--- config.mk ---
export PLATFORM = asap7
export DESIGN_NAME = ahb_vector_fetch
export DESIGN_NICKNAME = d
export VERILOG_FILES = /design/src/rtl/ahb_vector_fetch.sv
export SDC_FILE = /design/constraint.sdc
export NUM_CORES = 1
export LEC_CHECK = 0
export ABC_AREA = 1
export BUFFER_PORTS_ARGS = -buffer_cell BUFx3_ASAP7_75t_R
export CORE_UTILIZATION = 48
export CORNER = WC
export DETAILED_ROUTE_END_ITERATION = 12
export PLACE_DENSITY = 0.9
export REMOVE_ABC_BUFFERS = 1
export SYNTH_ARGS = -nofsm -noshare
export SYNTH_HDL_FRONTEND = slang
export SYNTH_SLANG_ARGS = --single-unit
--- constraint.sdc ---
# times in ps, capacitances in fF
create_clock -name hclk -period 545 [get_ports hclk]
set_clock_uncertainty 15 [all_clocks]
set_input_delay 27.25 -clock hclk [delete_from_list [all_inputs] [get_ports hclk]]
set_output_delay 27.25 -clock hclk [all_outputs]
set_load 2 [all_outputs]
--- src/rtl/ahb_vector_fetch.sv ---
// ahb_vector_fetch: AHB-Lite read-only initiator for the vector table.
// Boots by reading the initial SP and reset PC, then serves exception
// vector lookups one transfer at a time, retrying ERROR responses.
module ahb_vector_fetch #(
    parameter logic [31:0] VT_BASE   = 32'h0000_0000,
    parameter int unsigned MAX_RETRY = 2
) (
    input  logic        hclk,
    input  logic        hreset,
    output logic [1:0]  htrans,
    output logic [31:0] haddr,
    output logic [2:0]  hsize,
    output logic        hwrite,
    input  logic [31:0] hrdata,
    input  logic        hready,
    input  logic        hresp,
    input  logic        exc_req,
    input  logic [4:0]  exc_id,
    output logic        exc_ack,
    output logic        vec_valid,
    output logic [31:0] vec_addr,
    output logic        vec_err,
    output logic [31:0] boot_sp,
    output logic [31:0] boot_pc,
    output logic        boot_done,
    output logic        boot_err
);

    typedef enum logic [2:0] {
        BOOT_SP_A = 3'd0,
        BOOT_SP_D = 3'd1,
        BOOT_PC_A = 3'd2,
        BOOT_PC_D = 3'd3,
        IDLE      = 3'd4,
        EXC_A     = 3'd5,
        EXC_D     = 3'd6
    } state_t;

    localparam logic [1:0]  TRANS_IDLE   = 2'b00;
    localparam logic [1:0]  TRANS_NONSEQ = 2'b10;
    localparam logic [2:0]  RETRY_LIMIT  = 3'(MAX_RETRY);
    localparam logic [31:0] PC_ADDR      = VT_BASE + 32'h0000_0004;

    state_t      state, state_next;
    logic [2:0]  retry, retry_next;
    logic [1:0]  htrans_next;
    logic [31:0] haddr_next;
    logic        exc_ack_next;
    logic        vec_valid_next;
    logic [31:0] vec_addr_next;
    logic        vec_err_next;
    logic [31:0] boot_sp_next;
    logic [31:0] boot_pc_next;
    logic        boot_done_next;
    logic        boot_err_next;

    logic addr_taken;
    logic data_ok;
    logic data_err;
    logic retry_left;

    // Word reads only; these never change.
    assign hsize  = 3'b010;
    assign hwrite = 1'b0;

    // An address phase only counts once NONSEQ is actually on the bus, which
    // keeps the first cycle after reset (htrans still IDLE) from being skipped.
    assign addr_taken = (htrans == TRANS_NONSEQ) && hready;
    assign data_ok    = hready && !hresp;
    assign data_err   = hready && hresp;
    assign retry_left = (retry < RETRY_LIMIT);

    // Next-state and next-output decode; every output is registered from these.
    always_comb begin
        state_next     = state;
        retry_next     = retry;
        haddr_next     = haddr;
        exc_ack_next   = 1'b0;
        vec_valid_next = 1'b0;
        vec_addr_next  = vec_addr;
        vec_err_next   = 1'b0;
        boot_sp_next   = boot_sp;
        boot_pc_next   = boot_pc;
        boot_done_next = boot_done;
        boot_err_next  = boot_err;
        case (state)
            BOOT_SP_A: begin
                if (addr_taken) begin
                    state_next = BOOT_SP_D;
                end else begin
                    state_next = BOOT_SP_A;
                end
            end
            BOOT_SP_D: begin
                if (data_ok) begin
                    boot_sp_next = hrdata;
                    retry_next   = 3'd0;
                    haddr_next   = PC_ADDR;
                    state_next   = BOOT_PC_A;
                end else if (data_err) begin
                    if (retry_left) begin
                        retry_next = retry + 3'd1;
                        state_next = BOOT_SP_A;
                    end else begin
                        boot_sp_next  = 32'd0;
                        boot_err_next = 1'b1;
                        retry_next    = 3'd0;
                        haddr_next    = PC_ADDR;
                        state_next    = BOOT_PC_A;
                    end
                end else begin
                    state_next = BOOT_SP_D;
                end
            end
            BOOT_PC_A: begin
                if (addr_taken) begin
                    state_next = BOOT_PC_D;
                end else begin
                    state_next = BOOT_PC_A;
                end
            end
            BOOT_PC_D: begin
                if (data_ok) begin
                    boot_pc_next   = hrdata;
                    retry_next     = 3'd0;
                    boot_done_next = 1'b1;
                    state_next     = IDLE;
                end else if (data_err) begin
                    if (retry_left) begin
                        retry_next = retry + 3'd1;
                        state_next = BOOT_PC_A;
                    end else begin
                        boot_pc_next   = 32'd0;
                        boot_err_next  = 1'b1;
                        retry_next     = 3'd0;
                        boot_done_next = 1'b1;
                        state_next     = IDLE;
                    end
                end else begin
                    state_next = BOOT_PC_D;
                end
            end
            IDLE: begin
                // Holding off while vec_valid is high keeps a held request
                // from being accepted in the same cycle its result is reported.
                if (exc_req && boot_done && !vec_valid) begin
                    exc_ack_next = 1'b1;
                    haddr_next   = VT_BASE + {25'd0, exc_id, 2'b00};
                    state_next   = EXC_A;
                end else begin
                    state_next = IDLE;
                end
            end
            EXC_A: begin
                if (addr_taken) begin
                    state_next = EXC_D;
                end else begin
                    state_next = EXC_A;
                end
            end
            EXC_D: begin
                if (data_ok) begin
                    vec_valid_next = 1'b1;
                    vec_addr_next  = hrdata;
                    retry_next     = 3'd0;
                    state_next     = IDLE;
                end else if (data_err) begin
                    if (retry_left) begin
                        retry_next = retry + 3'd1;
                        state_next = EXC_A;
                    end else begin
                        vec_valid_next = 1'b1;
                        vec_err_next   = 1'b1;
                        vec_addr_next  = 32'd0;
                        retry_next     = 3'd0;
                        state_next     = IDLE;
                    end
                end else begin
                    state_next = EXC_D;
                end
            end
            default: begin
                state_next = BOOT_SP_A;
                retry_next = 3'd0;
                haddr_next = VT_BASE;
            end
        endcase
        // NONSEQ is presented in every cycle the FSM sits in an address state.
        htrans_next = ((state_next == BOOT_SP_A) || (state_next == BOOT_PC_A) ||
                       (state_next == EXC_A)) ? TRANS_NONSEQ : TRANS_IDLE;
    end

    // State, retry counter and registered outputs.
    always_ff @(posedge hclk or posedge hreset) begin
        if (hreset) begin
            state     <= BOOT_SP_A;
            retry     <= 3'd0;
            htrans    <= TRANS_IDLE;
            haddr     <= VT_BASE;
            exc_ack   <= 1'b0;
            vec_valid <= 1'b0;
            vec_addr  <= 32'd0;
            vec_err   <= 1'b0;
            boot_sp   <= 32'd0;
            boot_pc   <= 32'd0;
            boot_done <= 1'b0;
            boot_err  <= 1'b0;
        end else begin
            state     <= state_next;
            retry     <= retry_next;
            htrans    <= htrans_next;
            haddr     <= haddr_next;
            exc_ack   <= exc_ack_next;
            vec_valid <= vec_valid_next;
            vec_addr  <= vec_addr_next;
            vec_err   <= vec_err_next;
            boot_sp   <= boot_sp_next;
            boot_pc   <= boot_pc_next;
            boot_done <= boot_done_next;
            boot_err  <= boot_err_next;
        end
    end

endmodule

==> impl_results.md, run 1 <==
* GP Congestion at roughly 0.57
* Gr busiest metal: M3
* Antenna cells at 0
* Hold Path Cell Cnt at 3
* Peak supply drop at 2.30 mV
* Hold WS at approximately 4.9 ps
* Area growth, synth to finish at 31.4%
* Final Util at 0.651
* Clock Root Buffer: BUFx4
* Nets@finish at 977
* Maximum clock rate at 2.09 GHz
* DR WL/cell at 1.77 um
* Die Span Y at 15.0 um
* Worst-path maximum fanout at 37
* Tmin final at between 400 and 500 ps
* GR Util All Layers at 0.0987
* First-pass iteration count of the detailed router at 4
* Mapped Area at 81.5 um^2
* DR iter-0 viols at 142
* GR Util M4 at 0.0348
* # DRC at 0
* Synth Area per Inst at approximately 0.14 um^2
* Placement Setup Slack at 88.9 ps
* Setup slack, reg-to-reg at 66 ps
* Total wire length at 1.83 mm
* Critical Path AT at between 500 and 600 ps
* RSZ-0062 raised after global routing: false
* Fin. max-slew vios at 0
* Power Total at approximately 0.86 mW
* Required @ worst endpoint at 602 ps
* Grt M2 use at 0.198
* HP Start: hready
* GRT Residual Overflow at 0
* Post-synth ARST share at 1.00
* CTS tree: built
* Clock latency on the worst-skew pair at 97 ps
* Share of cells above drive strength 1 at 0.296
* Global-route wire length before repair at ~2.9 mm
* Reg-to-Reg Start: state[0]
* Vias at 6164
* Reg2reg path depth at 7
* CTS buffer count at 9
* Dpl cells at roughly 940
* Total die area at ~230 um^2
* Cells after Synth at 599
* Fin cells at 1034
* Clock slew at reported path FFs at 46 ps
* Yosys Warn Count at 1
* Detail Placement HPWL at 1.29 mm
* Worst hold path type: input pin to flip-flop
* Crit end category: flip-flop
* Die Wd at 15.0 um
* Longest Clk Path Bufs at 2
* Netlist cell types at 30
* Routed Antenna Nets at 0
* Top Ports at about 180
* Max-cap viol count at 0
* Setup CP Type: flip-flop to flip-flop
* Largest net degree at the start of global routing at 47
* Routing usage on M3 at 0.210
* Starting Density at 0.495
* Hold Vio Cnt, Final at 0
* Core Region at 164 um^2
* # port buffers at 148
* Slew HR at 0.346
* Worst-Margin Slew at 209 ps
* Leak Pwr at between 1000 and 1500 nW
* H-Tree Depth at 3
* Number of synthesized register bits at between 100 and 150
* Synth area leaders: DFFASRHQNx1 (52%), NOR2x1 (12%), AO21x1 (11%)
* Fillers at 780
* CP startpoint kind: flip-flop
* Final Setup Violations at 0
* TritonCTS Sinks at 112
* Fin crit share at 0.880
* Most used DFF post-synth: DFFASRHQNx1
* Vias in the first global route at 5984
* Worst R2R End: vec_addr[16]
* Status: completed
* Avg Vias per Cell at 5.96
* Register area share after synthesis at 0.521
* Worst-case hold path end point: boot_sp[17]
* PD cells at 8020 nW/um^2
* Row cnt at 47
* Largest area contributor in the netlist: DFFASRHQNx1
* Worst setup margin at 65.6 ps
* Top cell type's share of synthesized area at 0.521
## synth_stat cells (all sizes together) (3+ instances only)
cell	instances
BUF	60
AOI21	4
AO21	99
NOR2	113
NOR3	3
NAND2	14
DFFASRHQN	112
OAI21	12
OA21	3
INV	126
AND3	37
NAND3	7
## flip-flops by register name, indices dropped and copies added, names as in the netlist
register   cells
boot_done      1
boot_err       1
boot_pc       32
boot_sp       32
exc_ack        1
haddr          5
htrans         1
retry          2
state          3
vec_addr      32
vec_err        1
vec_valid      1
## logic make-up (layout without fill, tap and decap cells)
family / after synthesis / in the layout / share of synthesized area
flip-flops: 112 / 112 / 0.521
other: 2 / 144 / 0.00107
AO/OA/AOI/OAI: 121 / 121 / 0.138
AND/OR/NAND/NOR: 178 / 178 / 0.204
buffers and inverters: 186 / 385 / 0.136
## where the power goes
part	leakage, nW	total (mW)	switching (mW)	internal, mW
clock network	30.6	0.103	0.0606	0.0419
registers	242	0.336	0.0591	0.277
logic	813	0.420	0.209	0.209
## what timing repair did
item,4_1_cts,5_1_grt
gates resized for setup,0,0
setup buffers,0,0
hold buffers,81,0
endpoints found under the hold margin,157,0
## critical path, stage by stage (launching register included)
cell	delay, ps
DFFASRHQNx1	139
INVx2	48
NOR3x1	41
INVx1	35
NOR2x1	25
BUFx5	59
NOR2x1	31
AO21x1	30
## metal layers
metal  vias up  wire length, um  share of wire
M4         121              227           0.12
M7           -                0              0
M5           3              100          0.055
M3         526              931           0.51
M2        3198              570           0.31
M6           2                0              0
M1        2314                -              -
## layout make-up
class,count,area (um^2),share of cell area
clock inverters,3,0.292,0.00272
inverters,126,5.66,0.0528
tie cells,144,6.30,0.0588
clock buffers,13,1.52,0.0142
multi-input cells,299,27.9,0.260
well taps,94,2.74,0.0256
repair buffers,243,20.2,0.189
flip-flops and latches,112,42.5,0.397
## layout by cell type, fill, tap and decap left out, types with 7 or more instances in the layout
cell | Yosys | final
DFFASRHQNx1 | 112 | 112
NAND3x1 | 7 | 7
BUFx4 | 0 | 9
OAI21x1 | 12 | 12
BUFx3 | 5 | 151
INVx1 | 121 | 119
TIELOx1 | 1 | 31
AND3x1 | 37 | 37
TIEHIx1 | 1 | 113
AO21x1 | 98 | 98
NAND2x1 | 12 | 12
BUFx2 | 44 | 88
NOR2x1 | 110 | 110
## stage by stage
step                TNS, ps  area, um^2
finish                    0         107
global route              0         107
CTS                       0         107
detailed placement        0        99.3
global placement          0        99.3
floorplan            -13819        82.2
## worst max path at each step
stage / start / end / slack (ps) / depth (start not counted)
global route: state[0] / vec_addr[16] / 59 / 7
floorplan: state[0] / vec_addr[0] / -182 / 6
finish: state[0] / vec_addr[16] / 66 / 7
global placement: state[0] / vec_addr[26] / 98 / 7
detailed placement: state[0] / vec_addr[6] / 89 / 7
CTS: state[0] / vec_addr[6] / 81 / 7
Note: power is estimated with default switching activity, not from simulation.
==> inputs of run 2 (changes only) <==
Settings changed: ABC_AREA 1 to default.
==> run 2 against run 1 <==
Net effect: sequential cell count stayed put; synthesized area shrank 3.4%; cell area shrank 3.1%; global-route usage increased by 0.60 points; wire length is 0.71% higher; worst setup slack better by 1.6 ps; maximum frequency up 0.33%; utilization decreased by 0.94 points; total power decreased by 9.0%; sequential power shrank 12%; synthesized cell count shrank 3.7%.
==> impl_results.md, run 2 <==
* Total die area at 219 um^2 (was 226 um^2)
* Critical Path Start: state[2] (was state[0])
* Area growth, synth to finish at 31.9% (was 31.4%)
* GRT Residual Overflow at 0 (unchanged)
* Reg2reg path depth at 5 (was 7)
* Routed Antenna Nets at 0 (unchanged)
* Mapped Area at 78.7 um^2 (was 81.5 um^2)
* Area occupied by multi-input gates at 25.5 um^2 (was 27.9 um^2)
* Worst-Margin Slew at 250 ps (was 209 ps)
* Worst hold path type: input pin to flip-flop (unchanged)
* Most common cell in the netlist: INVx1 (unchanged)
* Post-CTS setup buffer count at 0 (unchanged)
* WL M2 at 590 um (was 570 um)
* Reg-to-Reg Start: state[2] (was state[0])
* DR iter-0 viols at 201 (was 142)
* TritonCTS Sinks at 112 (unchanged)
* Fin cells at 1004 (was 1034)
* Most used DFF post-synth: DFFASRHQNx1 (unchanged)
* Regs by FF count: boot_pc (32), boot_sp (32), vec_addr (32) (unchanged)
* Cells after Synth at 577 (was 599)
* GR Util All Layers at 0.105 (was 0.0987)
* Synth Area per Inst at 0.136 um^2 (about the same)
* Total wire length at 1.84 mm (was 1.83 mm)
* Hold Path Cell Cnt at 3 (unchanged)
* Max-cap viol count at 0 (unchanged)
* Detail Placement HPWL at 1.26 mm (was 1.29 mm)
* Crit end category: flip-flop (unchanged)
* Clock Root Buffer: BUFx4 (unchanged)
* Clock slew at reported path FFs at 42 ps (was 46 ps)
* Required @ worst endpoint at 605 ps (was 602 ps)
* Die Wd at 14.8 um (was 15.0 um)
* CTS tree: built (unchanged)
* Vias at 6079 (was 6164)
* Yosys Warn Count at 1 (unchanged)
* Starting Density at 0.487 (was 0.495)
* Fin. max-slew vios at 0 (unchanged)
* Setup slack, reg-to-reg at 67 ps (was 66 ps)
* Fillers at 790 (was 780)
* Clock latency on the worst-skew pair at 96 ps (was 97 ps)
* Synth top cells by count: INVx1 (116), DFFASRHQNx1 (112), AO21x1 (106) (was INVx1 (121), DFFASRHQNx1 (112), NOR2x1 (110))
* Hold WS at 6.78 ps (was 4.93 ps)
* Most frequent cells in the layout: BUFx3 (152), INVx1 (114), TIEHIx1 (113) (was BUFx3 (151), INVx1 (119), TIEHIx1 (113))
* DR top layer: M5
* Dpl cells at 910 (was 937)
* Share of cells above drive strength 1 at 0.380 (was 0.296)
* Top Ports at 181 (unchanged)
* Fin crit share at 0.877 (was 0.880)
* Reg area at 42.5 um^2 (unchanged)
* Worst-path maximum fanout at 12 (was 37)
* Die Span Y at 14.8 um (was 15.0 um)
* DR WL/cell at 1.84 um (was 1.77 um)
* Number of synthesized register bits at 112 (unchanged)
* Longest Clk Path Bufs at 2 (unchanged)
* Antenna cells at 0 (unchanged)
* Post-DP Area at 96.3 um^2 (was 99.3 um^2)
* M3 routed WL at 914 um (was 931 um)
* Nets@finish at 949 (was 977)
* GP Congestion at 0.560 (was 0.569)
* Leak Pwr at 1200 nW (was 1090 nW)
* Global-route wire length before repair at 2.90 mm (was 2.87 mm)
* Post-synth ARST share at 1.00 (unchanged)
* Avg Vias per Cell at 6.05 (was 5.96)
* Critical Path AT at 537 ps (was 536 ps)
* Slew HR at 0.218 (was 0.346)
* Tmin final at 478 ps (was 479 ps)
* Hold Vio Cnt, Final at 0 (unchanged)
* Worst R2R End: haddr[4] (was vec_addr[16])
* PD cells at 7530 nW/um^2 (was 8020 nW/um^2)
* Top cell type's share of synthesized area at 0.540 (was 0.521)
* Row cnt at 47 (unchanged)
* H-Tree Depth at 3 (unchanged)
* # DRC at 0 (unchanged)
* Largest net degree at the start of global routing at 70 (was 47)
* Netlist cell types at 29 (was 30)
* CTS buffer count at 9 (unchanged)
* Register area share after synthesis at 0.540 (was 0.521)
* Final Setup Violations at 0 (unchanged)
* Vias in the first global route at 5944 (was 5984)
* Final Cell Area at 104 um^2 (was 107 um^2)
* # port buffers at 148 (unchanged)
* Largest area contributor in the netlist: DFFASRHQNx1 (unchanged)
* Peak supply drop at 1.96 mV (was 2.30 mV)
* CP startpoint kind: flip-flop (unchanged)
* Worst-case hold path end point: boot_err (was boot_sp[17])
* Synth area leaders: DFFASRHQNx1 (54%), AO21x1 (12%), AND2x2 (7.6%) (was DFFASRHQNx1 (52%), NOR2x1 (12%), AO21x1 (11%))
* Maximum clock rate at 2.09 GHz (about the same)
* Status: completed (unchanged)
* First-pass iteration count of the detailed router at 4 (unchanged)
* Routed length on M4 at 239 um (was 227 um)
* HP Start: hready (unchanged)
* RSZ-0062 raised after global routing: false (unchanged)
* Most common cell after layout, fill and taps aside: BUFx3 (unchanged)
* Setup CP Type: flip-flop to flip-flop (unchanged)
* Core Region at 162 um^2 (was 164 um^2)
## run 2: layer usage
layer  GRT usage  up-vias
M7             0        -
M6             0        0
M5        0.0361        0
M4        0.0308      122
M3         0.217      503
M2         0.228     3198
M1             -     2256
## run 2: critical path, stage by stage, from the launching register on
cell         delay, ps
DFFASRHQNx1        148
INVx2               62
AND4x1              63
AO32x1              67
AND5x1              71
AO21x1              28
## run 2: cells by family (layout without fill, tap and decap cells)
group | after synthesis | count (layout) | share of synthesized area
simple gates | 163 | 163 | 0.189
compound gates | 117 | 117 | 0.134
flops | 112 | 112 | 0.540
buf+inv | 182 | 373 | 0.135
other cells | 2 | 144 | 0.00111
xor+xnor | 1 | 1 | 0.00204
## run 2: per-stage QoR
stage                      util  total power [mW]  setup slack, ps  TNS, ps
after global routing      0.642             0.811             55.4        0
after CTS                 0.642             0.782             76.7        0
after detailed placement  0.596             0.680             79.8        0
after global placement    0.596             0.675             85.7        0
after floorplan               -             0.538            -25.6    -3518
final                     0.642             0.781             67.2        0
## run 2: final cells by class
type / count / share of cell area
Multi-Input combinational cell: 281 / 0.246
Inverter: 118 / 0.0509
Tie cell: 144 / 0.0607
Tap cell: 94 / 0.0264
Timing Repair Buffer: 241 / 0.191
Clock buffer: 14 / 0.0153
Sequential cell: 112 / 0.409
## run 2: what timing repair did
action	4_1_cts	5_1_grt
resized for setup	0	0
hold buffers	80	0
endpoints found under the hold margin	171	0
## run 2: where the power goes
group / switching [mW] / internal [mW] / leakage [nW]
Sequential: 0.0354 / 0.260 / 221
Combinational: 0.188 / 0.200 / 955
Clock: 0.0562 / 0.0406 / 26.6
Total: 0.279 / 0.501 / 1200
## run 2: worst max-delay path by stage
stage                     slack [ps]  cells after the start    endpoint
final                             67                      5    haddr[4]
after global routing              55                      5    haddr[4]
after CTS                         77                      4  boot_pc[9]
after detailed placement          80                      5    haddr[4]
after global placement            86                      5    haddr[6]
after floorplan                  -26                      1   boot_done
==> inputs of run 3 (changes only) <==
Settings changed: CORE_MARGIN from default to 1.5.
==> run 3 against run 2 <==
Net effect: die area grew 14%; worst hold slack lost 2.2 ps; global-route usage shrank 0.82 points; wire length grew 6.9%; register-to-register slack lost 8 ps; critical path type unchanged; critical endpoint unchanged; largest cell class unchanged.
==> impl_results.md, run 3 (same netlist as run 2, synthesis figures left out) <==
* DR iter-0 viols at 127 (was 201)
* Clock Root Buffer: BUFx4 (unchanged)
* Starting Density at 0.497 (was 0.487)
* Required @ worst endpoint at 606 ps (was 605 ps)
* PD cells at 7550 nW/um^2 (was 7530 nW/um^2)
* Total wire length at 1.97 mm (was 1.84 mm)
* RSZ-0062 raised after global routing: false (unchanged)
* Worst hold path type: input pin to async pin (was input pin to flip-flop)
* Status: completed (unchanged)
* Slew HR at 0.239 (was 0.218)
* Delay-heaviest family, CP: flip-flops (unchanged)
* Vias in the first global route at 5782 (was 5944)
* # port buffers at 148 (unchanged)
* DR WL/cell at 1.96 um (was 1.84 um)
* Detail Placement HPWL at 1.35 mm (was 1.26 mm)
* Routed Antenna Nets at 0 (unchanged)
* Vias at 6176 (was 6079)
* Leak Pwr at 1210 nW (was 1200 nW)
* Clock slew at reported path FFs at 46 ps (was 42 ps)
* Hold Vio Cnt, Final at 0 (unchanged)
* Top Ports at 181 (unchanged)
* Final Setup Violations at 0 (unchanged)
* Setup CP Type: flip-flop to flip-flop (unchanged)
* Share of cells above drive strength 1 at 0.383 (was 0.380)
* TritonCTS Sinks at 112 (unchanged)
* Fin. max-slew vios at 0 (unchanged)
* CTS tree: built (unchanged)
* Tmin final at 486 ps (was 478 ps)
* Worst-path maximum fanout at 12 (unchanged)
* Longest Clk Path Bufs at 2 (unchanged)
* Crit end category: flip-flop (unchanged)
* Critical Path AT at 547 ps (was 537 ps)
* Die Wd at 15.8 um (was 14.8 um)
* Area growth, synth to finish at 32.2% (was 31.9%)
* Fillers at 780 (was 790)
* Fin Setup TNS at 0 ps (unchanged)
* WL M2 at 640 um (was 590 um)
* Max-cap viol count at 0 (unchanged)
* Nets@finish at 952 (was 949)
* Total die area at 250 um^2 (was 219 um^2)
* Antenna cells at 0 (unchanged)
* M3 routed WL at 962 um (was 914 um)
* Peak supply drop at 1.99 mV (was 1.96 mV)
* Slowest CP cell: DFFASRHQNx1 (unchanged)
* Post-CTS setup buffer count at 0 (unchanged)
* Slowest Stage Delay on Critical Path at 150 ps (was 148 ps)
* Global-route wire length before repair at 3.04 mm (was 2.90 mm)
* Regs by FF count: boot_pc (32), boot_sp (32), vec_addr (32) (unchanged)
* Avg Vias per Cell at 6.14 (was 6.05)
* GR Util All Layers at 0.0965 (was 0.105)
* CP Buf/Inv Count at 1 (unchanged)
* Die Span Y at 15.8 um (was 14.8 um)
* Crit path cell chain: INVx2 > AND4x1 > AO32x1 > AND5x1 > AO21x1 (unchanged)
* Hold WS at 4.60 ps (was 6.78 ps)
* Maximum clock rate at 2.06 GHz (was 2.09 GHz)
* CTS buffer count at 9 (unchanged)
* Clock latency on the worst-skew pair at 98 ps (was 96 ps)
* First-pass iteration count of the detailed router at 3 (was 4)
* # DRC at 0 (unchanged)
* Most common cell after layout, fill and taps aside: BUFx3 (unchanged)
* Row cnt at 46 (was 47)
* GP Congestion at 0.557 (was 0.560)
* Worst-Margin Slew at 243 ps (was 250 ps)
* Most frequent cells in the layout: BUFx3 (149), INVx1 (114), TIEHIx1 (113) (was BUFx3 (152), INVx1 (114), TIEHIx1 (113))
* H-Tree Depth at 3 (unchanged)
* GRT Residual Overflow at 0 (unchanged)
* Fin crit share at 0.891 (was 0.877)
* Largest net degree at the start of global routing at 65 (was 70)
* Core Region at 158 um^2 (was 162 um^2)
* Routed length on M4 at 253 um (was 239 um)
* CP startpoint kind: flip-flop (unchanged)
run 3: changes by cell type in the layout (fill, tap and decap cells not counted), sizes merged:
| cell | change |
|---|---|
| INV | +2 |
| BUF | +2 |
run 3: worst min-delay path, delay by kind of cell:
kind,cells,cell delay (ps)
buf+inv,4,149
run 3: where the power goes:
part / leakage, nW / switching (mW) / internal, mW
Sequential: 221 / 0.0353 / 0.260
Combinational: 962 / 0.191 / 0.200
Clock: 26.8 / 0.0589 / 0.0384
Total: 1210 / 0.285 / 0.499
run 3: final timing paths:
path / from / endpoint / slack [ps] / depth (start not counted)
max in group asynchronous: hreset / vec_valid / 326 / 5
hold / removal: hreset / boot_pc[19] / 5 / 4
setup / recovery: state[2] / haddr[4] / 59 / 5
hold reg to reg: boot_done / boot_done / 66 / 1
min in group hclk: hready / vec_err / 16 / 4
setup reg to reg: state[2] / haddr[4] / 59 / 5
run 3: what timing repair did:
action,CTS,global route
gates resized for setup,0,0
endpoints found under the hold margin,166,0
hold buffers,84,0
run 3: layout make-up:
class                   count  area (um^2)  share of cell area
flip-flops and latches    112         42.5               0.408
multi-input cells         281         25.5               0.245
inverters                 118         5.28              0.0508
clock buffers              13         1.44              0.0139
clock inverters             2        0.160             0.00154
well taps                  92         2.68              0.0258
repair buffers            244         20.1               0.194
tie cells                 144         6.30              0.0606
run 3: metrics by stage:
step                std cells  power [mW]  worst slack [ps]  area [um^2]  utilization
detailed placement        907       0.683              75.5         96.3        0.608
global route             1006       0.814              50.7          104        0.657
global placement          907       0.678              82.5         96.3        0.608
CTS                      1006       0.785              72.7          104        0.657
floorplan                 655       0.538             -25.6         79.5            -
finish                   1006       0.785              59.2          104        0.657
run 3: metal layers:
layer	share of wire	track usage
M7	0	0
M4	0.13	0.0348
M3	0.49	0.198
M5	0.058	0.0352
M2	0.32	0.204
M6	0	0
